===== src/rtl/output_sram_writer.sv =====
// output_sram_writer: arbitrates between NUM_BANKS vertex-buffer banks and
// streams the winner's 16-bit beats into the output SRAM. Each beat lands at
// Node_id*BEATS_PER_NODE + beat_idx.
// Build option: define OSW_ROUND_ROBIN_EN for round-robin arbitration.
// Without it, arbitration is fixed priority and the lowest bank index wins.
//
// Handshake (one rule for every bank):
//   - A bank raises req and holds it until it sees its req_grant bit.
//   - req_grant is a one-cycle pulse, high during the GRANT cycle.
//   - From that cycle onward, each cycle in which the winner drives
//     grant_valid=1 transfers exactly one beat. There is no backpressure.
//   - The stream ends on a beat with eos=1, or on the first cycle with
//     grant_valid=0. A grant_valid=0 seen in the GRANT cycle aborts the grant.

package output_sram_writer_pkg;
    localparam int NODE_ID_W = 8;

    typedef struct packed {
        logic                 req;
        logic                 grant_valid;
        logic                 sos;
        logic                 eos;
        logic [15:0]          data;
        logic [NODE_ID_W-1:0] node_id;
    } bank_req2req_output_sram_t;

    typedef enum logic [1:0] {
        ST_IDLE   = 2'd0,
        ST_GRANT  = 2'd1,
        ST_STREAM = 2'd2
    } osw_state_t;
endpackage

module output_sram_writer
    import output_sram_writer_pkg::*;
#(
    parameter int NUM_BANKS      = 4,
    parameter int BEATS_PER_NODE = 8,
    parameter int ADDR_W         = 10
) (
    input  logic                                       clk,
    input  logic                                       reset,
    input  bank_req2req_output_sram_t [NUM_BANKS-1:0]  bank_pkt,
    output logic [NUM_BANKS-1:0]                       req_grant,
    output logic                                       sram_wen,
    output logic [ADDR_W-1:0]                          sram_addr,
    output logic [15:0]                                sram_wdata,
    output logic                                       stream_done,
    output logic                                       overflow_err,
    output logic                                       busy,
    output logic [1:0]                                 fsm_state
);

    localparam int IDX_W = (NUM_BANKS > 1) ? $clog2(NUM_BANKS) : 1;
    localparam int CNT_W = $clog2(BEATS_PER_NODE + 1);
    localparam logic [CNT_W-1:0] BEAT_LIMIT = CNT_W'(BEATS_PER_NODE);

    osw_state_t                state;
    logic [IDX_W-1:0]          winner;
    logic [CNT_W-1:0]          beat_cnt;
    logic [NODE_ID_W-1:0]      node_q;
    logic                      done_pend;

    bank_req2req_output_sram_t win_pkt;
    logic                      arb_found;
    logic [IDX_W-1:0]          arb_idx;
    logic [IDX_W-1:0]          cand;

    logic                      cap_fire;
    logic [NODE_ID_W-1:0]      cap_node;
    logic [CNT_W-1:0]          cap_idx;
    logic                      cap_in_range;
    logic [ADDR_W-1:0]         cap_addr;

    // The request and start-of-stream flags of the winner carry no information
    // once the grant is issued.
    logic                      win_unused;
    assign win_unused = win_pkt.req ^ win_pkt.sos;

    assign fsm_state = state;

`ifdef OSW_ROUND_ROBIN_EN
    logic [IDX_W-1:0] rr_ptr;
    logic [IDX_W-1:0] rr_next;

    // Round-robin pick: the search starts at rr_ptr, which holds last winner + 1.
    always_comb begin
        arb_found = 1'b0;
        arb_idx   = '0;
        cand      = '0;
        for (int k = 0; k < NUM_BANKS; k++) begin
            cand = IDX_W'((int'(rr_ptr) + k) % NUM_BANKS);
            if (!arb_found && bank_pkt[cand].req) begin
                arb_found = 1'b1;
                arb_idx   = cand;
            end
        end
        rr_next = IDX_W'((int'(arb_idx) + 1) % NUM_BANKS);
    end

    // Advance the search start past the bank that was just granted.
    always_ff @(posedge clk or posedge reset) begin
        if (reset) begin
            rr_ptr <= '0;
        end else if (state == ST_IDLE && arb_found) begin
            rr_ptr <= rr_next;
        end
    end
`else
    // Fixed-priority pick: the lowest requesting bank index wins.
    always_comb begin
        arb_found = 1'b0;
        arb_idx   = '0;
        cand      = '0;
        for (int k = 0; k < NUM_BANKS; k++) begin
            cand = IDX_W'(k);
            if (!arb_found && bank_pkt[cand].req) begin
                arb_found = 1'b1;
                arb_idx   = cand;
            end
        end
    end
`endif

    // Only the registered winner's fields are ever looked at.
    always_comb begin
        win_pkt = bank_pkt[winner];
    end

    // Beat capture: beat 0 takes Node_id straight from the packet, later beats
    // use the latched copy. Address arithmetic wraps at ADDR_W bits.
    always_comb begin
        cap_fire     = ((state == ST_GRANT) || (state == ST_STREAM)) && win_pkt.grant_valid;
        cap_node     = (state == ST_GRANT) ? win_pkt.node_id : node_q;
        cap_idx      = (state == ST_GRANT) ? '0 : beat_cnt;
        cap_in_range = (cap_idx < BEAT_LIMIT);
        cap_addr     = ADDR_W'(cap_node) * ADDR_W'(BEATS_PER_NODE) + ADDR_W'(cap_idx);
    end

    // Control FSM with registered outputs. A write appears one cycle after its
    // beat is captured. stream_done follows the final write by one more cycle.
    always_ff @(posedge clk or posedge reset) begin
        if (reset) begin
            state        <= ST_IDLE;
            winner       <= '0;
            beat_cnt     <= '0;
            node_q       <= '0;
            done_pend    <= 1'b0;
            req_grant    <= '0;
            sram_wen     <= 1'b0;
            sram_addr    <= '0;
            sram_wdata   <= '0;
            stream_done  <= 1'b0;
            overflow_err <= 1'b0;
            busy         <= 1'b0;
        end else begin
            req_grant   <= '0;
            sram_wen    <= 1'b0;
            stream_done <= done_pend;
            done_pend   <= 1'b0;

            case (state)
                ST_IDLE: begin
                    if (arb_found) begin
                        winner    <= arb_idx;
                        req_grant <= NUM_BANKS'(1) << arb_idx;
                        state     <= ST_GRANT;
                        busy      <= 1'b1;
                    end
                end

                ST_GRANT: begin
                    if (win_pkt.grant_valid) begin
                        node_q   <= win_pkt.node_id;
                        beat_cnt <= CNT_W'(1);
                        if (win_pkt.eos) begin
                            state     <= ST_IDLE;
                            busy      <= 1'b0;
                            done_pend <= 1'b1;
                        end else begin
                            state <= ST_STREAM;
                        end
                    end else begin
                        // Winner backed out: nothing captured, nothing to report.
                        state <= ST_IDLE;
                        busy  <= 1'b0;
                    end
                end

                ST_STREAM: begin
                    if (win_pkt.grant_valid) begin
                        // The counter saturates so long streams stay out of range.
                        if (beat_cnt < BEAT_LIMIT) begin
                            beat_cnt <= beat_cnt + 1'b1;
                        end
                        if (win_pkt.eos) begin
                            state     <= ST_IDLE;
                            busy      <= 1'b0;
                            done_pend <= 1'b1;
                        end
                    end else begin
                        // The last write is already on the port this cycle.
                        state       <= ST_IDLE;
                        busy        <= 1'b0;
                        stream_done <= 1'b1;
                    end
                end

                default: begin
                    state <= ST_IDLE;
                    busy  <= 1'b0;
                end
            endcase

            if (cap_fire) begin
                if (cap_in_range) begin
                    sram_wen   <= 1'b1;
                    sram_wdata <= win_pkt.data;
                    sram_addr  <= cap_addr;
                end else begin
                    overflow_err <= 1'b1;
                end
            end
        end
    end

endmodule


===== config.mk =====
export PLATFORM = asap7
export DESIGN_NAME = output_sram_writer
export DESIGN_NICKNAME = d
export VERILOG_FILES = /design/src/rtl/output_sram_writer.sv
export SDC_FILE = /design/constraint.sdc
export NUM_CORES = 1
export LEC_CHECK = 0
export BUFFER_PORTS_ARGS = -buffer_cell BUFx2_ASAP7_75t_R
export CAP_MARGIN = 20
export CORE_AREA = 1.5 1.5 13.3 10
export CORNER = TC
export CTS_CLUSTER_DIAMETER = 15
export CTS_CLUSTER_SIZE = 28
export DETAILED_ROUTE_END_ITERATION = 10
export DIE_AREA = 0 0 14.8 11.5
export PLACE_DENSITY_LB_ADDON = 0.3
export SLEW_MARGIN = 20
export SYNTH_ARGS = -nofsm -noshare
export SYNTH_HDL_FRONTEND = slang
export SYNTH_SLANG_ARGS = --single-unit

===== constraint.sdc =====
# times in ps, capacitances in fF
create_clock -name clk -period 315 [get_ports clk]
set_input_delay 15.75 -clock clk [delete_from_list [all_inputs] [get_ports clk]]
set_output_delay 15.75 -clock clk [all_outputs]
set_load 5 [all_outputs]

===== asap7_excerpts/config.mk =====
# Some lines of asap7/config.mk
# The design's config.mk overrides what is set with ?=.
export DONT_USE_CELLS          = *x1p*_ASAP7* *xp*_ASAP7*
export DONT_USE_CELLS          += SDF* ICG*
export IO_PLACER_H             ?= M4
export IO_PLACER_V             ?= M5
export MIN_ROUTING_LAYER       ?= M2
export MIN_CLK_ROUTING_LAYER   ?= M4
export MAX_ROUTING_LAYER       ?= M7

===== asap7_excerpts/tech.lef =====
# Some lines of asap7/lef/asap7_tech_1x_201209.lef
LAYER M2
  TYPE ROUTING ;
  DIRECTION HORIZONTAL ;
  WIDTH 0.018 ;
  PITCH 0.045 0.036 ;
END M2
LAYER M3
  TYPE ROUTING ;
  DIRECTION VERTICAL ;
  PITCH 0.036 ;
  WIDTH 0.018 ;
END M3
LAYER M4
  TYPE ROUTING ;
  DIRECTION HORIZONTAL ;
  PITCH 0.048 ;
  WIDTH 0.024 ;
END M4
LAYER M5
  TYPE ROUTING ;
  DIRECTION VERTICAL ;
  PITCH 0.048 ;
  WIDTH 0.024 ;
END M5
LAYER M6
  TYPE ROUTING ;
  DIRECTION HORIZONTAL ;
  PITCH 0.064 ;
  WIDTH 0.032 ;
END M6
LAYER M7
  TYPE ROUTING ;
  DIRECTION VERTICAL ;
  PITCH 0.064 ;
  WIDTH 0.032 ;
  TYPE ROUTING ;
  DIRECTION VERTICAL ;
END M7
# Some lines of asap7/lef/asap7sc7p5t_28_R_1x_220121a.lef
SITE asap7sc7p5t
  CLASS CORE ;
  SIZE 0.054 BY 0.270 ;
END asap7sc7p5t

===== asap7_excerpts/setRC.tcl =====
# Some lines of asap7/setRC.tcl
# kohm/um and fF/um, for estimates until the routed wires are extracted.
set_layer_rc -layer M2 -resistance 4.62311E-02 -capacitance 1.84542E-01
set_layer_rc -layer M3 -resistance 3.63251E-02 -capacitance 1.53955E-01
set_layer_rc -layer M4 -resistance 2.03083E-02 -capacitance 1.89434E-01
set_layer_rc -layer M5 -resistance 1.93005E-02 -capacitance 1.71593E-01
set_layer_rc -layer M6 -resistance 1.18619E-02 -capacitance 1.76146E-01
set_layer_rc -layer M7 -resistance 1.25311E-02 -capacitance 1.47030E-01
set_wire_rc -signal -resistance 3.23151E-02 -capacitance 1.73323E-01
set_wire_rc -clock -resistance 5.13971E-02 -capacitance 1.44549E-01

===== asap7_excerpts/cells.lib =====
/* Excerpt of the cell library that the flow read, with its values unchanged. It holds, for a
   selection of cell families, the type with the most instances after synthesis (run 1). Some cells
   of the worst setup path after layout (run 1) are included. Some of that path's arcs have their
   delay table, with only the index points near the path's slews and loads. All files have the units
   and conditions of the first. Other cells, attributes and tables are omitted. */
/* asap7/lib/NLDM/asap7sc7p5t_INVBUF_RVT_TT_nldm_220122.lib.gz */
library (asap7sc7p5t_INVBUF_RVT_TT_nldm_211120) {
  delay_model : table_lookup;
  capacitive_load_unit (1,ff);
  leakage_power_unit : "1pW";
  time_unit : "1ps";
  voltage_unit : "1V";
  nom_temperature : 25;
  nom_voltage : 0.7;
  operating_conditions (PVT_0P7V_25C) {
    process : 1;
    temperature : 25;
    voltage : 0.7;
  }
  lu_table_template (delay_template_7x7_x1) {
    variable_1 : input_net_transition;
    variable_2 : total_output_net_capacitance;
  }
  cell (BUFx6f_ASAP7_75t_R) {
    area : 0.1458;
    pin (Y) {
      direction : output;
      function : "A";
      max_capacitance : 184.32;
      timing () {
        related_pin : "A";
        timing_sense : positive_unate;
        timing_type : combinational;
        cell_rise (delay_template_7x7_x1) {
          index_1 ("40, 80");
          index_2 ("5.76, 11.52");
          values ( \
            "27.1907, 31.4782", \
            "34.1041, 38.4662" \
          );
        }
      }
    }
    pin (A) {
      direction : input;
      capacitance : 1.20287;
    }
  }
  cell (INVx1_ASAP7_75t_R) {
    area : 0.04374;
    leakage_power () {
      value : 51.1588;
    }
    pin (Y) {
      direction : output;
      function : "!A";
      max_capacitance : 46.08;
    }
    pin (A) {
      direction : input;
      capacitance : 0.619928;
    }
  }
  cell (INVx2_ASAP7_75t_R) {
    area : 0.05832;
    pin (Y) {
      direction : output;
      function : "!A";
      max_capacitance : 92.16;
      timing () {
        related_pin : "A";
        timing_sense : negative_unate;
        timing_type : combinational;
        cell_fall (delay_template_7x7_x1) {
          index_1 ("40, 80");
          index_2 ("2.88, 5.76, 11.52");
          values ( \
            "17.2747, 24.2315, 34.7631", \
            "22.9061, 32.6405, 46.77" \
          );
        }
      }
    }
    pin (A) {
      direction : input;
      capacitance : 1.19281;
    }
  }
}
/* asap7/lib/NLDM/asap7sc7p5t_OA_RVT_TT_nldm_211120.lib.gz */
library (asap7sc7p5t_OA_RVT_TT_nldm_211120) {
  cell (OA211x2_ASAP7_75t_R) {
    area : 0.11664;
    leakage_power () {
      value : 158.446;
    }
    pin (Y) {
      direction : output;
      function : "(A1 * B * C) + (A2 * B * C)";
      max_capacitance : 92.16;
    }
    pin (A1) {
      direction : input;
      capacitance : 0.488092;
    }
    pin (A2) {
      direction : input;
      capacitance : 0.516908;
    }
    pin (B) {
      direction : input;
      capacitance : 0.393812;
    }
    pin (C) {
      direction : input;
      capacitance : 0.404454;
    }
  }
}
/* asap7/lib/NLDM/asap7sc7p5t_SEQ_RVT_TT_nldm_220123.lib */
library (asap7sc7p5t_SEQ_RVT_TT_nldm_220123) {
  cell (DFFASRHQNx1_ASAP7_75t_R) {
    area : 0.37908;
    leakage_power () {
      value : 288.555;
    }
    pin (QN) {
      direction : output;
      function : "IQN";
      max_capacitance : 46.08;
    }
    pin (CLK) {
      direction : input;
      capacitance : 0.462899;
    }
    pin (D) {
      direction : input;
      capacitance : 0.561679;
    }
    pin (RESETN) {
      direction : input;
      capacitance : 0.73979;
    }
    pin (SETN) {
      direction : input;
      capacitance : 1.07945;
    }
    ff (IQN,IQNN) {
      clear : "!SETN";
      clocked_on : "CLK";
      next_state : "!D";
      preset : "!RESETN";
    }
  }
}
/* asap7/lib/NLDM/asap7sc7p5t_SIMPLE_RVT_TT_nldm_211120.lib.gz */
library (asap7sc7p5t_SIMPLE_RVT_TT_nldm_211120) {
  lu_table_template (delay_template_7x7_x1) {
    variable_1 : input_net_transition;
    variable_2 : total_output_net_capacitance;
  }
  cell (AND3x2_ASAP7_75t_R) {
    area : 0.10206;
    pin (Y) {
      direction : output;
      function : "(A * B * C)";
      max_capacitance : 92.16;
      timing () {
        related_pin : "B";
        timing_sense : positive_unate;
        timing_type : combinational;
        cell_rise (delay_template_7x7_x1) {
          index_1 ("20, 40");
          index_2 ("1.44, 2.88, 5.76");
          values ( \
            "31.3807, 35.5937, 42.6091", \
            "35.785, 40.0174, 47.0362" \
          );
        }
      }
    }
    pin (A) {
      direction : input;
      capacitance : 0.590458;
    }
    pin (B) {
      direction : input;
      capacitance : 0.550805;
    }
    pin (C) {
      direction : input;
      capacitance : 0.584114;
    }
  }
  cell (NAND2x1_ASAP7_75t_R) {
    area : 0.08748;
    leakage_power () {
      value : 91.2355;
    }
    pin (Y) {
      direction : output;
      function : "(!A) + (!B)";
      max_capacitance : 46.08;
    }
    pin (A) {
      direction : input;
      capacitance : 0.990183;
    }
    pin (B) {
      direction : input;
      capacitance : 0.990331;
    }
  }
  cell (OR3x1_ASAP7_75t_R) {
    area : 0.08748;
    pin (Y) {
      direction : output;
      function : "(A) + (B) + (C)";
      max_capacitance : 46.08;
      timing () {
        related_pin : "C";
        timing_sense : positive_unate;
        timing_type : combinational;
        cell_rise (delay_template_7x7_x1) {
          index_1 ("20, 40");
          index_2 ("0.72, 1.44, 2.88");
          values ( \
            "19.1532, 22.2542, 28.1275", \
            "23.645, 26.787, 32.7036" \
          );
        }
      }
    }
    pin (A) {
      direction : input;
      capacitance : 0.591509;
    }
    pin (B) {
      direction : input;
      capacitance : 0.553062;
    }
    pin (C) {
      direction : input;
      capacitance : 0.553348;
    }
  }
}

After elaboration in Yosys (flattened, before gate mapping)
Cells that the tools add are included.

storage, ports and cells
  bits in registers = 50
  bits in latches = 0
  RAM bits = 0
  ROM bits = 0
  input bits = 114
  word-level logic and storage cells = 79
  memories kept = 0

operators by class
  add/sub/neg operators = 2
  multipliers = 0
  div/mod/pow operators = 0
  order comparisons = 3
  equal/unequal tests = 8
  shift operators = 1
  muxes and demuxes = 34
  bitwise gates (word level) = 1
  reduce and logical (&&, ||, !) cells = 18

operators with widths
  cell                                                                           count
  28-bit binary-select mux with 2-bit select                                     1
  27-bit two-way mux                                                             1
  4-bit two-way mux                                                              6
  1-bit two-way mux                                                              15
  2-bit two-way mux                                                              7
  2-bit AND reduction                                                            6
  10-bit by 4-bit adder with 10-bit output                                       1
  4-bit less-than comparator (second input constant)                             2
  4-bit one-hot mux with 2 select lines                                          1
  7-bit two-way mux                                                              1
  2-bit != test (second input constant)                                          3
  3-bit != test (second input constant)                                          2
  2-bit one-hot mux with 3 select lines                                          1
  4-bit by 1-bit adder with 4-bit output (second input constant)                 1
  1-bit logical AND                                                              4
  4-bit AND reduction                                                            1
  1-bit by 2-bit << shifter with 4-bit output (first input constant)             1
  1-bit logical NOT                                                              3
  2-bit by 3-bit less-than comparator with 1-bit output (second input constant)  1
  2-bit by 1-bit equality test with 1-bit output (second input constant)         1
  2-bit equality test (second input constant)                                    1
  2-bit logical NOT                                                              1
  2-bit by 1-bit != test with 1-bit output (second input constant)               1
  1-bit one-hot mux with 2 select lines                                          1
  other kinds (4)                                                                4

Logic depth before layout (Yosys ltp)
Gate-level depths: netlist (run 1).

  depth after elaboration = 13
  gate-level depth with buffers = 8
  gate-level depth less buffers = 6

Worst setup path after synthesis (run 1)
OpenSTA, ideal clock, no wires.

  path type = register to register
  from = register winner[1]
  to = register sram_addr[5]
  setup time = 26.9 ps
  data arrival time = 253.6 ps
  required time = 288.1 ps
  setup slack = 34.5 ps
  cell stages (with the launch flop) = 7
  path buffers = 1
  cells stage by stage = DFFASRHQNx1 -> INVx1 -> OA211x2 -> AO211x2 -> BUFx4f -> OR3x1 -> OAI21x1

on the way
  longest elaborated chain between the ends = 4
  elaborated cells between the ends (all ways) = 6
  classes of those cells = add/sub: 1; mux: 3; reduce/logical: 2

ends and longest elaborated chain
  element                                                                          line      RTL
  start: declaration                                                               59        logic [IDX_W-1:0] winner;
  start signal: assignment                                                         165       winner <= arb_idx;
  28-bit binary-select mux with 2-bit select *                                     127       win_pkt = bank_pkt[winner];
  27-bit two-way mux (implied by the code) *                                       127
  7-bit two-way mux or 1-bit logical AND (tied branches)                           134, 133
  10-bit by 4-bit adder with 10-bit output or 2-bit AND reduction (tied branches)  -
  end signal: assignment                                                           219       sram_addr <= cap_addr;
  end: declaration                                                                 46        output logic [ADDR_W-1:0] sram_addr,

Mark *: on every way between the ends. The rest lies on a longest branch, timed or not. The select of a mux whose other input is x is not followed.
A chain may end at the register's enable or synchronous reset.

Worst setup path in the final report (run 1)
  from = register state[0] (netlist: fsm_state[0])
  to = register beat_cnt[1]

on the way
  longest elaborated chain between the ends = 3
  elaborated cells between the ends (all ways) = 8
  classes of those cells = eq/ne: 5; mux: 1; reduce/logical: 2

ends and longest elaborated chain
  element                                                                                  line  RTL
  start: declaration                                                                       58    osw_state_t state;
  start signal: assignment                                                                 144   state <= ST_IDLE;
  start signal: assignment                                                                 167   state <= ST_GRANT;
  start signal: assignment                                                                 177   state <= ST_IDLE;
  2-bit equality test or 2-bit by 1-bit equality test with 1-bit output (tied branches)    162   case (state)
  2-bit by 1-bit != test with 1-bit output (no source line), or another cell as far along  -
  4-bit AND reduction (no source line)                                                     -
  end signal: assignment                                                                   194   beat_cnt <= beat_cnt + 1'b1;
  end: declaration                                                                         60    logic [CNT_W-1:0] beat_cnt;

Parallel ways exist; a longest one is shown, timed or not.

Use of the excerpt's cells after synthesis (run 1)
instances and area
  cell                           count  area (um^2)
  INVx1                          96     4.199
  NAND2x1                        62     5.424
  OA211x2                        53     6.182
  DFFASRHQNx1                    50     18.954
  OR3x1                          29     2.537
  BUFx6f                         3      0.437
  AND3x2                         2      0.204
  INVx2                          1      0.058
  types not in the excerpt (22)  104    10.775
  all cells                      400    48.770

Worst setup path after layout (run 1), arc by arc
With extracted wires. A load is pins plus wire; the timer also models wire resistance, so a delay can differ from the table's value at that load.

start of the path
  path type = register to register
  clock arrival at the launching flip-flop = 57.8 ps

arc by arc
  cell         timing arc  edge in and out  wire delay to the input (ps)  input transition (ps)  fanout  load capacitance (fF)  arc delay (ps)
  DFFASRHQNx1  CLK to QN   rise to rise     0.0                           28.0                   5       4.21                   78.7
  INVx2        A to Y      rise to fall     0.3                           52.1                   7       5.85                   26.8
  NAND2x2      B to Y      fall to rise     0.4                           31.6                   9       7.69                   30.7
  AO211x2      A1 to Y     rise to rise     0.5                           50.0                   7       7.96                   54.9
  BUFx6f       A to Y      rise to rise     1.6                           43.4                   11      9.63                   30.3
  OR3x1        C to Y      rise to rise     0.5                           20.1                   2       1.93                   24.2
  AND3x2       B to Y      rise to rise     0.2                           21.2                   1       0.72                   29.5

at the end point
  data arrival time = 336.2 ps
  required time = 357.0 ps
  setup slack = 20.7 ps

==> summary.txt, run 1 <==
Flow run
  • Max cap viols: 0

Synth
  • Mean Syn Cell Area: 0.122 um2
  • Post-Synthesis Cells: 400
  • Synthesized cell area: roughly 49 um2
  • Area leader, netlist: DFFASRHQNx1
  • Yosys warns: 1
  • Share of the synthesized area in the top cell type: approximately two fifths
  • Synth top area cells: DFFASRHQNx1, OA211x2, NAND2x1
  • Post-synth cell types: 30
  • Register area share after synthesis: 38.9%
  • #FFs+latches synth: 50

Critical path
  • Max Fanout on Critical Path: 11
  • Setup CP Type: reg -> reg
  • Setup slack, reg-to-reg: 21 ps
  • Worst Reg-to-Reg Cells: 6
  • RR Endpoint: beat_cnt[1]$_DFFE_PP0P_
  • CP Launch Type: flop
  • RR Startpoint: fsm_state[0]$_DFFE_PP0P_
  • Critical path endpoint category: flop
  • Crit path DAT: 336 ps
  • WP data required: between 300 and 400 ps

Die
  • Initial core utilization: 49.5%
  • Rows: 31
  • Die width: 14.8 um
  • # IOs: 150
  • Die height: around 12 um
  • Die ar.: 170 um2
  • Core area: 98.5 um2

Clock network
  • CTS Hold Bufs: 10
  • H-tree levels: 2
  • # Post-CTS Setup Buffers: 0
  • Clk slew on worst S/H paths: between 20 and 30 ps
  • TritonCTS clock tree: built
  • CTS Buffer Depth: 2
  • CTS Root Cell: BUFx4
  • Clock sinks: 50
  • CTS buffer count: 5
  • PostCTS Resize Cnt: 0
  • Clock latency at the later pin of the worst-skew pair: between 50 and 60 ps

Finish
  • Antenna diodes: 0
  • Fin util: between 60% and 70%
  • NumNets Final: between 700 and 800
  • Layout cell share with drive strength beyond 1: 42.3%
  • Area delta synth->final: 30.6%
  • Fillers: 562

GRT
  • GRT Overall Usage: 8.44%
  • Grt total ovfl: 0
  • First-pass GRT wire length: 1.89 mm
  • Vias in the first global route: a little over 4000
  • Largest net degree at the start of global routing: 73

Pwr
  • Max IR drop VDD: 7.48 mV
  • Leakage power figure: 43.8 nW
  • Power per cell area: approximately 23000 nW/um2

Detailed routing
  • Post-Route WL: roughly 1.2 mm
  • # DRC: 0
  • Wl on M2: 391 um
  • M4 WL post-DR: 172 um
  • Wire per inst: about 1.8 um
  • Total via count in the routed design: 4187
  • DRT Pass-1 Iters: 4
  • Initial DRC count: 56
  • Vias per Instance: around 6.4
  • M3 Wirelength: 527 um
  • Antenna viol nets, final: 0

STA
  • Worst-margin pin slew: 236 ps
  • Final setup vio count: 0
  • Fmax: roughly 3.4 GHz
  • Slew HR: 26.1%
  • Hold Vio Cnt, Final: 3
  • Max-slew violation count: 0
  • Setup Skew: 4.45 ps
  • Hold slack: -1.49 ps
  • Unrepaired setup endpoints after global routing: false
  • Final Cycle Share: between 90 and 100%
  • Post-route setup TNS: 0 ps
  • Fin crit period: a little under 300 ps

Run status
  • Outcome: complete, but fails checks
  • Failing checks: negative hold slack

Placed design
  • Dpl hpwl: approximately 940 um
  • Final GP Congestion: about 0.56
  • Port bufs: between 100 and 150

Hold path
  • Hold Path Class: in -> async
layer usage:
layer / up-vias / track usage (%)
M7: - / 0
M6: 2 / 0
M5: 2 / 3.96
M4: 82 / 4.90
M3: 282 / 15.9
M2: 2187 / 16.9
M1: 1632 / -
registers in the layout, indices dropped and copies added (netlist names):
signal	flops
sram_wen	1
sram_wdata	16
node_q	7
stream_done	1
req_grant	4
busy	1
winner	2
beat_cnt	4
overflow_err	1
fsm_state	2
done_pend	1
sram_addr	10
report_power, final:
| group | switching [mW] | internal, mW |
|---|---|---|
| Sequential | 0.0762 | 0.309 |
| Combinational | 0.530 | 0.431 |
| Clock | 0.0586 | 0.0365 |
| Total | 0.665 | 0.776 |
critical path: stages (launching register included):
cell,delay (ps)
DFFASRHQNx1,79
INVx2,27
NAND2x2,31
AO211x2,55
BUFx6f,30
OR3x1,24
AND3x2,30
layout by cell type, fill, tap and decap left out, types with 2 or more instances in the layout:
master       Yosys  routed
AND2x2           3       3
AND3x1           6       6
AND3x2           2       2
AND4x1           2       2
AO21x1           8       8
AOI21x1          4       4
BUFx2           11     153
BUFx3            7       7
BUFx4            0       5
BUFx6f           3       4
DFFASRHQNx1     50      50
INVx1           96      95
INVx2            1       2
INVx3            1       2
NAND2x1         62      62
NOR2x1           9       9
OA211x2         53      53
OA21x2          14      14
OAI21x1         25      25
OR3x1           29      29
OR4x1            2       2
TIEHIx1          1      50
cells in the mapped netlist (all sizes together):
cell,n
NOR2,9
DFFASRHQN,50
OAI21,25
XOR2,1
BUF,24
OR4,2
AO21,8
OR3,29
AOI21,4
AND2,3
AND4,2
OA221,1
AND3,8
OA211,53
OA21,14
INV,98
OA31,1
AO211,1
OA22,1
NAND2,63
TIEHI,1
OAI22,1
OR5,1
layout make-up:
cell class / count / area [um2] / area share (%)
timing repair buffer: 163 / 12.4 / 19.5
clock inverter: 1 / 0.0729 / 0.114
clock buffer: 7 / 0.656 / 1.03
tap: 62 / 1.81 / 2.84
sequential: 50 / 19.0 / 29.8
inverter: 98 / 4.34 / 6.82
tie: 50 / 2.19 / 3.43
multi-input combinational: 227 / 23.2 / 36.5
per-stage QoR:
stage / instance area, um2 / setup slack [ps] / power [mW] / instances / hold slack [ps]
4_1_cts: 63.7 / 22.7 / 1.45 / 658 / 0.0472
3_3_place_gp: 62.2 / 27.1 / 1.34 / 640 / 37.9
2_1_floorplan: 50.9 / 34.5 / 1.20 / 449 / 17.4
3_5_place_dp: 62.2 / 22.5 / 1.35 / 640 / 38.6
6_report: 63.7 / 20.7 / 1.44 / 658 / -1.49
5_1_grt: 63.7 / 13.1 / 1.50 / 658 / 1.62
cell families after synthesis:
| logic type | after synthesis | synth area share, % |
|---|---|---|
| and+or+nand+nor | 117 | 21.3 |
| AOI/OAI and AO/OA | 109 | 26.0 |
| DFF | 50 | 38.9 |
| other | 1 | 0.0897 |
| xor gates and xnor gates | 1 | 0.329 |
| buffers and inverters | 122 | 13.4 |
how the worst max path moves through the flow:
stage	startpoint	to	slack [ps]	cells after the start
final	fsm_state[0]$_DFFE_PP0P_	beat_cnt[1]$_DFFE_PP0P_	21	6
after global routing	fsm_state[0]$_DFFE_PP0P_	sram_wdata[13]$_DFFE_PP0P_	13	6
after CTS	fsm_state[0]$_DFFE_PP0P_	beat_cnt[1]$_DFFE_PP0P_	23	6
after detailed placement	winner[0]$_DFFE_PP0P_	sram_addr[7]$_DFFE_PP0P_	22	6
after global placement	winner[0]$_DFFE_PP0P_	sram_addr[7]$_DFFE_PP0P_	27	6
after floorplan	winner[1]$_DFFE_PP0P_	sram_addr[5]$_DFFE_PP0P_	34	6
No activity file was read; power rests on OpenSTA's default activity.
==> run 2, diff against run 1 <==
- ABC_AREA: unset -> 1
- CORE_AREA: 1.5 1.5 13.3 10 -> 1.5 1.5 13.6 10.2
- DIE_AREA: 0 0 14.8 11.5 -> 0 0 15.1 11.7
- SKIP_CTS_REPAIR_TIMING: unset -> 1
==> run 2 against run 1 <==
The flow now finishes without violations. Clock power down 3.4%. First-iteration DRC count is 150% higher. Cell area rose by 2.6%. Cell count increased by 0.76%. Register-to-register slack lost 13 ps. Critical path depth increased by 2.
==> summary.txt, run 2 <==
Run status
  • Outcome: finished, final reports clean

Synth
  • Synth top area cells: DFFASRHQNx1, AO21x1, NOR2x1
  • Yosys warns: 1
  • Commonest register cell after synthesis: DFFASRHQNx1
  • Synthesized cell area: 51.1 um2
  • Share of the synthesized area in the top cell type: 37.1%
  • Post-synth cell types: 32
  • Post-Synthesis Cells: 408
  • Top post-synthesis cells by count: INVx1, DFFASRHQNx1, AO21x1
  • Register area share after synthesis: 37.1%
  • Asr flop ratio synth: 100%
  • Area leader, netlist: DFFASRHQNx1
  • Count leader, synth: INVx1
  • Mean Syn Cell Area: about 0.13 um2
  • #FFs+latches synth: 50

Finish
  • Max reg flops: 16
  • Fillers: roughly 600
  • Largest register by flop count: sram_wdata
  • Area delta synth->final: 27.7%
  • Post-layout instance area: 65.3 um2
  • Layout cell share with drive strength beyond 1: 46.1%
  • Most common cell after layout, fill and taps aside: BUFx2
  • Regs by FF count: sram_wdata (16), sram_addr (10), node_q (7)
  • Fin util: 64.8%
  • Multi-input logic area: 26.3 um2
  • Antenna diodes: 0
  • Storage cell area: approximately 19 um2
  • Most frequent cells in the layout: BUFx2, INVx1, DFFASRHQNx1, TIEHIx1, AO21x1
  • NumNets Final: between 700 and 800

Clock network
  • Clock latency at the later pin of the worst-skew pair: 59 ps
  • CTS buffer count: 5
  • CTS Root Cell: BUFx4
  • CTS Buffer Depth: 2
  • TritonCTS clock tree: built
  • Clock sinks: 50
  • Clk slew on worst S/H paths: 27 ps
  • H-tree levels: 2

STA
  • Final Cycle Share: approximately 97%
  • Fin crit period: 307 ps
  • Post-route setup TNS: 0 ps
  • Worst-margin pin slew: 233 ps
  • Slew HR: 27.2%
  • Fmax: 3.26 GHz
  • Hold Vio Cnt, Final: 0
  • Max-slew violation count: 0
  • Setup Skew: 4.05 ps
  • Final setup vio count: 0
  • Unrepaired setup endpoints after global routing: false
  • Worst Setup Slack, final: 8.03 ps

Placed design
  • Placed cell areas: 63.5 um2
  • Final GP Congestion: 0.564
  • Port bufs: 141
  • Dpl hpwl: around 1000 um
  • Dpl ws: 4.70 ps

Detailed routing
  • Post-Route WL: 1.29 mm
  • Vias per Instance: 6.57
  • # DRC: 0
  • Total via count in the routed design: 4355
  • Initial DRC count: between 100 and 150
  • Wl on M2: 437 um
  • M4 WL post-DR: 170 um
  • DRT Pass-1 Iters: 4
  • Antenna viol nets, final: 0
  • M3 Wirelength: between 500 and 600 um
  • Wire per inst: 1.94 um

Critical path
  • Crit-path cells: BUFx6f -> OA21x2 -> OAI21x1 -> NAND2x2 -> OA21x2 -> BUFx4f -> AND3x1 -> AO21x2
  • WP data required: 357 ps
  • CP delay by family, top: compound AO/OA/AOI/OAI gates
  • Setup CP Type: reg -> reg
  • Crit path buf inv count: 2
  • Crit path DAT: around 350 ps
  • Most used cell, CP: OA21x2
  • Critical path endpoint category: flop
  • CP Launch Type: flop
  • Max Fanout on Critical Path: 23
  • CP max stage delay: between 70 and 80 ps
  • Slowest CP cell: DFFASRHQNx1

GRT
  • GRT Overall Usage: 8.54%
  • Vias in the first global route: 4034
  • First-pass GRT wire length: approximately 2.0 mm
  • Grt total ovfl: 0
  • Largest net degree at the start of global routing: 51

Pwr
  • Max IR drop VDD: 8.23 mV
  • Clock share of power: 6.3%
  • Net Sw Power: roughly 670 uW
  • Pwr Total: 1.46 mW
  • Combinational share of power: 70.4%
  • Sw Ratio: between 40% and 50%
  • Leakage power figure: 46.8 nW
  • Cell Int Power: ~780 uW
  • Power per cell area: 22300 nW/um2
  • Reg power frac: 23.3%

Hold path
  • Hold Path Class: in -> async

Die
  • Die width: 15.1 um
  • Rows: 31
  • Die ar.: 177 um2
  • # IOs: 150
  • Core area: 101 um2
  • Initial core utilization: 50.7%
  • Die height: 11.7 um

Flow run
  • Max cap viols: 0
## run 2: cell count changes in the layout (fill, tap and decap cells not counted), moves of 18 or more
| cell | previous run | this run |
|---|---|---|
| OR3x1 | 29 | 4 |
| NOR2x1 | 9 | 35 |
| AND3x1 | 6 | 24 |
| OR2x2 | 0 | 19 |
| NAND2x1 | 62 | 17 |
| AO21x2 | 0 | 21 |
| AO21x1 | 8 | 42 |
| INVx1 | 95 | 56 |
| OA211x2 | 53 | 0 |
| AND2x2 | 3 | 23 |
## run 2: stage by stage
stage,cells,hold WS (ps)
3_5_place_dp,642,39.5
3_3_place_gp,642,39.0
4_1_cts,649,-28.1
6_report,663,2.13
5_1_grt,663,4.91
2_1_floorplan,457,18.1
## run 2: path summary, 6_finish.rpt
kind                       slack, ps                   endpoint                   from  depth (start not counted)
min reg2reg                       50      stream_done$_DFF_PP0_    done_pend$_DFF_PP0_                          1
max in group asynchronous        263      winner[0]$_DFFE_PP0P_                  reset                          2
max                                8  sram_wdata[9]$_DFFE_PP0P_  winner[0]$_DFFE_PP0P_                          8
min                                2   sram_addr[4]$_DFFE_PP0P_                  reset                          2
min in group clk                   7      stream_done$_DFF_PP0_           bank_pkt[82]                          5
max reg2reg                        8  sram_wdata[9]$_DFFE_PP0P_  winner[0]$_DFFE_PP0P_                          8
## run 2: metal layers
metal / global-route usage [%] / part of all wire (%) / vias up
M7: 0 / 0 / -
M6: 0 / 0 / 0
M5: 3.71 / 7.9 / 0
M4: 4.72 / 13 / 102
M3: 15.7 / 45 / 329
M2: 18.0 / 34 / 2264
M1: - / - / 1660
## run 2: final cells by class
type / instances / area share, %
tie: 50 / 3.35
multi-input combinational: 267 / 40.2
sequential: 50 / 29.0
inverter: 62 / 4.51
timing repair buffer: 165 / 19.1
tap: 62 / 2.77
clock inverter: 1 / 0.134
clock buffer: 6 / 0.893
## run 2: power groups by stage
stage / combinational, mW / clock [mW] / sequential [mW]
finish: 1.03 / 0.0919 / 0.339
CTS: 1.01 / 0.0933 / 0.339
global route: 1.07 / 0.0990 / 0.343
detailed placement: 1.01 / 0 / 0.345
floorplan: 0.920 / 0 / 0.334
global placement: 0.995 / 0 / 0.343
## run 2: cell families (layout without fill, tap and decap cells)
logic type / count (synthesis) / count (layout) / share of synthesized area, %
compound gates: 138 / 138 / 28.4
simple gates: 127 / 127 / 22.3
buf+inv: 90 / 234 / 11.5
flops: 50 / 50 / 37.1
xor+xnor: 2 / 2 / 0.627
other cells: 1 / 50 / 0.0855
## run 2: worst register-to-register path: stages (launching register included)
cell and delay, ps:
DFFASRHQNx1 73, BUFx6f 33, OA21x2 29, OAI21x1 17, NAND2x2 19, OA21x2 27
BUFx4f 33, AND3x1 40, AO21x2 18
==> run 3, diff against run 2 <==
- CORE_AREA: 1.5 1.5 13.6 10.2 -> 1.5 1.5 14.3 10.7
- DIE_AREA: 0 0 15.1 11.7 -> 0 0 15.8 12.2
- clock period: 315 -> 250 ps (I/O delays scaled with it)
==> run 3 against run 2 <==
The flow now finishes with violations (negative setup slack). Register-to-register slack got worse by 37 ps. Worst hold slack got worse by 1.2 ps. Wire length increased by 4.1%. Power increased by 41%. Combinational power increased by 45%. Die area increased by 9.1%. Clock skew decreased by 0.41 ps. Global-route usage decreased by 0.46 points. Worst setup slack got worse by 37 ps. Via count increased by 3.2%. Sequential cell count unchanged.
==> summary.txt, run 3 (synthesis results as in run 2) <==
STA
  • Setup Skew: 3.64 ps
  • Unrepaired setup endpoints after global routing: true
  • Hold slack: just under 1 ps
  • Fin crit period: approximately 280 ps
  • Worst-margin pin slew: between 90 and 100 ps
  • Slew HR: 70.7%
  • Hold Vio Cnt, Final: 0
  • Final setup vio count: 40
  • Final Cycle Share: 112%
  • Fmax: 3.59 GHz
  • Worst Setup Slack, final: -28.8 ps
  • Max-slew violation count: 0

Finish
  • Most common cell after layout, fill and taps aside: BUFx2
  • Largest register by flop count: sram_wdata
  • Non-filler instance count after layout: 712
  • NumNets Final: 759
  • Area delta synth->final: 37.4%
  • Antenna diodes: 0
  • Fin util: 61.9%
  • Regs by FF count: sram_wdata (16), sram_addr (10), node_q (7)
  • Layout cell share with drive strength beyond 1: 50.3%
  • Most frequent cells in the layout: BUFx2, INVx1, DFFASRHQNx1, TIEHIx1, AO21x1
  • Max reg flops: 16

Clock network
  • Clock sinks: 50
  • Clock latency at the later pin of the worst-skew pair: 60 ps
  • H-tree levels: 2
  • Clk slew on worst S/H paths: 28 ps
  • CTS Root Cell: BUFx4
  • TritonCTS clock tree: built
  • CTS Buffer Depth: 2
  • CTS buffer count: 5

Critical path
  • WP data required: 293 ps
  • Worst Reg-to-Reg Cells: 9
  • RR Endpoint: beat_cnt[2]$_DFFE_PP0P_
  • RR Startpoint: winner[0]$_DFFE_PP0P_
  • Setup CP Type: reg -> reg
  • Setup slack, reg-to-reg: -29 ps
  • Crit path DAT: 322 ps
  • Max Fanout on Critical Path: 21
  • Critical path endpoint category: flop
  • CP Launch Type: flop

Pwr
  • Leakage power figure: 54.1 nW
  • Sw Ratio: 43.2%
  • Pwr Total: 2.06 mW
  • Net Sw Power: 890 uW
  • Max IR drop VDD: slightly above 8 mV
  • Clock share of power: 7.0%
  • Cell Int Power: 1.17 mW
  • Combinational share of power: between 70% and 80%
  • Power per cell area: 29300 nW/um2
  • Reg power frac: 20.3%

Detailed routing
  • Total via count in the routed design: roughly 4500
  • Wl on M2: slightly below 500 um
  • DRT Pass-1 Iters: 4
  • Antenna viol nets, final: 0
  • Post-Route WL: 1.34 mm
  • Initial DRC count: 41
  • Vias per Instance: 6.31
  • # DRC: 0
  • M3 Wirelength: about 600 um
  • Wire per inst: around 1.9 um
  • M4 WL post-DR: 165 um

Placed design
  • Inst Count DP: 680
  • Final GP Congestion: 0.547
  • Dpl hpwl: 1.05 mm
  • Port bufs: 141

GRT
  • Vias in the first global route: about 4300
  • First-pass GRT wire length: 2.05 mm
  • GRT Overall Usage: between 8 and 9%
  • Largest net degree at the start of global routing: 35
  • Grt total ovfl: 0

Die
  • Core area: about 110 um2
  • # IOs: 150
  • Die height: around 12 um
  • Die width: approximately 16 um
  • Die ar.: 193 um2
  • Initial core utilization: 45.0%
  • Rows: 33

Run status
  • Failing checks: negative setup slack
  • Outcome: complete, but fails checks

Flow run
  • Max cap viols: 0

Hold path
  • Hold Path Class: in -> async
## run 3: changes by cell type in the layout (fill, tap and decap cells not counted), moves of 2 or more
cell / before / now
AND2x4: 0 / 2
BUFx3: 6 / 36
BUFx2: 156 / 158
BUFx8: 0 / 2
BUFx6f: 2 / 15
## run 3: per-layer routing
| metal | vias up | track usage [%] | share of wire (%) |
|---|---|---|---|
| M1 | 1749 | - | - |
| M2 | 2342 | 18.1 | 36 |
| M3 | 309 | 15.0 | 44 |
| M4 | 90 | 3.44 | 12 |
| M5 | 2 | 3.25 | 7.2 |
| M6 | 2 | 0 | 0 |
| M7 | - | 0 | 0 |
## run 3: area by class of cell
class	instances	area, um2
clock buffer	7	0.860
clock inverter	1	0.102
fill	590	43.3
inverter	62	2.96
multi-input combinational	267	26.4
sequential	50	19.0
tap	66	1.92
tie	50	2.19
timing repair buffer	209	16.9
## run 3: how the worst max path moves through the flow
stage / start / endpoint / slack [ps] / depth (start not counted)
3_5_place_dp: winner[1]$_DFFE_PP0P_ / sram_addr[6]$_DFFE_PP0P_ / -39 / 9
6_report: winner[0]$_DFFE_PP0P_ / beat_cnt[2]$_DFFE_PP0P_ / -29 / 9
4_1_cts: winner[1]$_DFFE_PP0P_ / beat_cnt[2]$_DFFE_PP0P_ / -41 / 9
5_1_grt: winner[0]$_DFFE_PP0P_ / sram_addr[9]$_DFFE_PP0P_ / -37 / 10
3_3_place_gp: winner[1]$_DFFE_PP0P_ / sram_addr[6]$_DFFE_PP0P_ / -36 / 9
2_1_floorplan: winner[1]$_DFFE_PP0P_ / sram_addr[6]$_DFFE_PP0P_ / -44 / 11
## run 3: through the flow
step | area, um2 | setup WS, ps | setup TNS, ps
detailed placement | 67.1 | -39.2 | -1082
global placement | 67.1 | -36.2 | -968
CTS | 68.0 | -40.8 | -1252
finish | 70.3 | -28.8 | -853
floorplan | 53.5 | -44.2 | -1312
global route | 70.3 | -37.4 | -1130
## run 3: power by group through the flow
stage | logic, mW | registers [mW] | clock network (mW)
6_report | 1.49 | 0.418 | 0.145
5_1_grt | 1.56 | 0.424 | 0.154
4_1_cts | 1.44 | 0.424 | 0.147
3_5_place_dp | 1.43 | 0.430 | 0
3_3_place_gp | 1.42 | 0.430 | 0
2_1_floorplan | 1.17 | 0.420 | 0
## run 3: critical path, cell delays in order, from the launching register on
cell and delay (ps):
DFFASRHQNx1 72, BUFx3 27, OA21x2 23, OAI21x1 16
NAND2x2 16, OA21x2 27, AND2x4 28, INVx6 17
NOR2x1 13, AO21x2 17
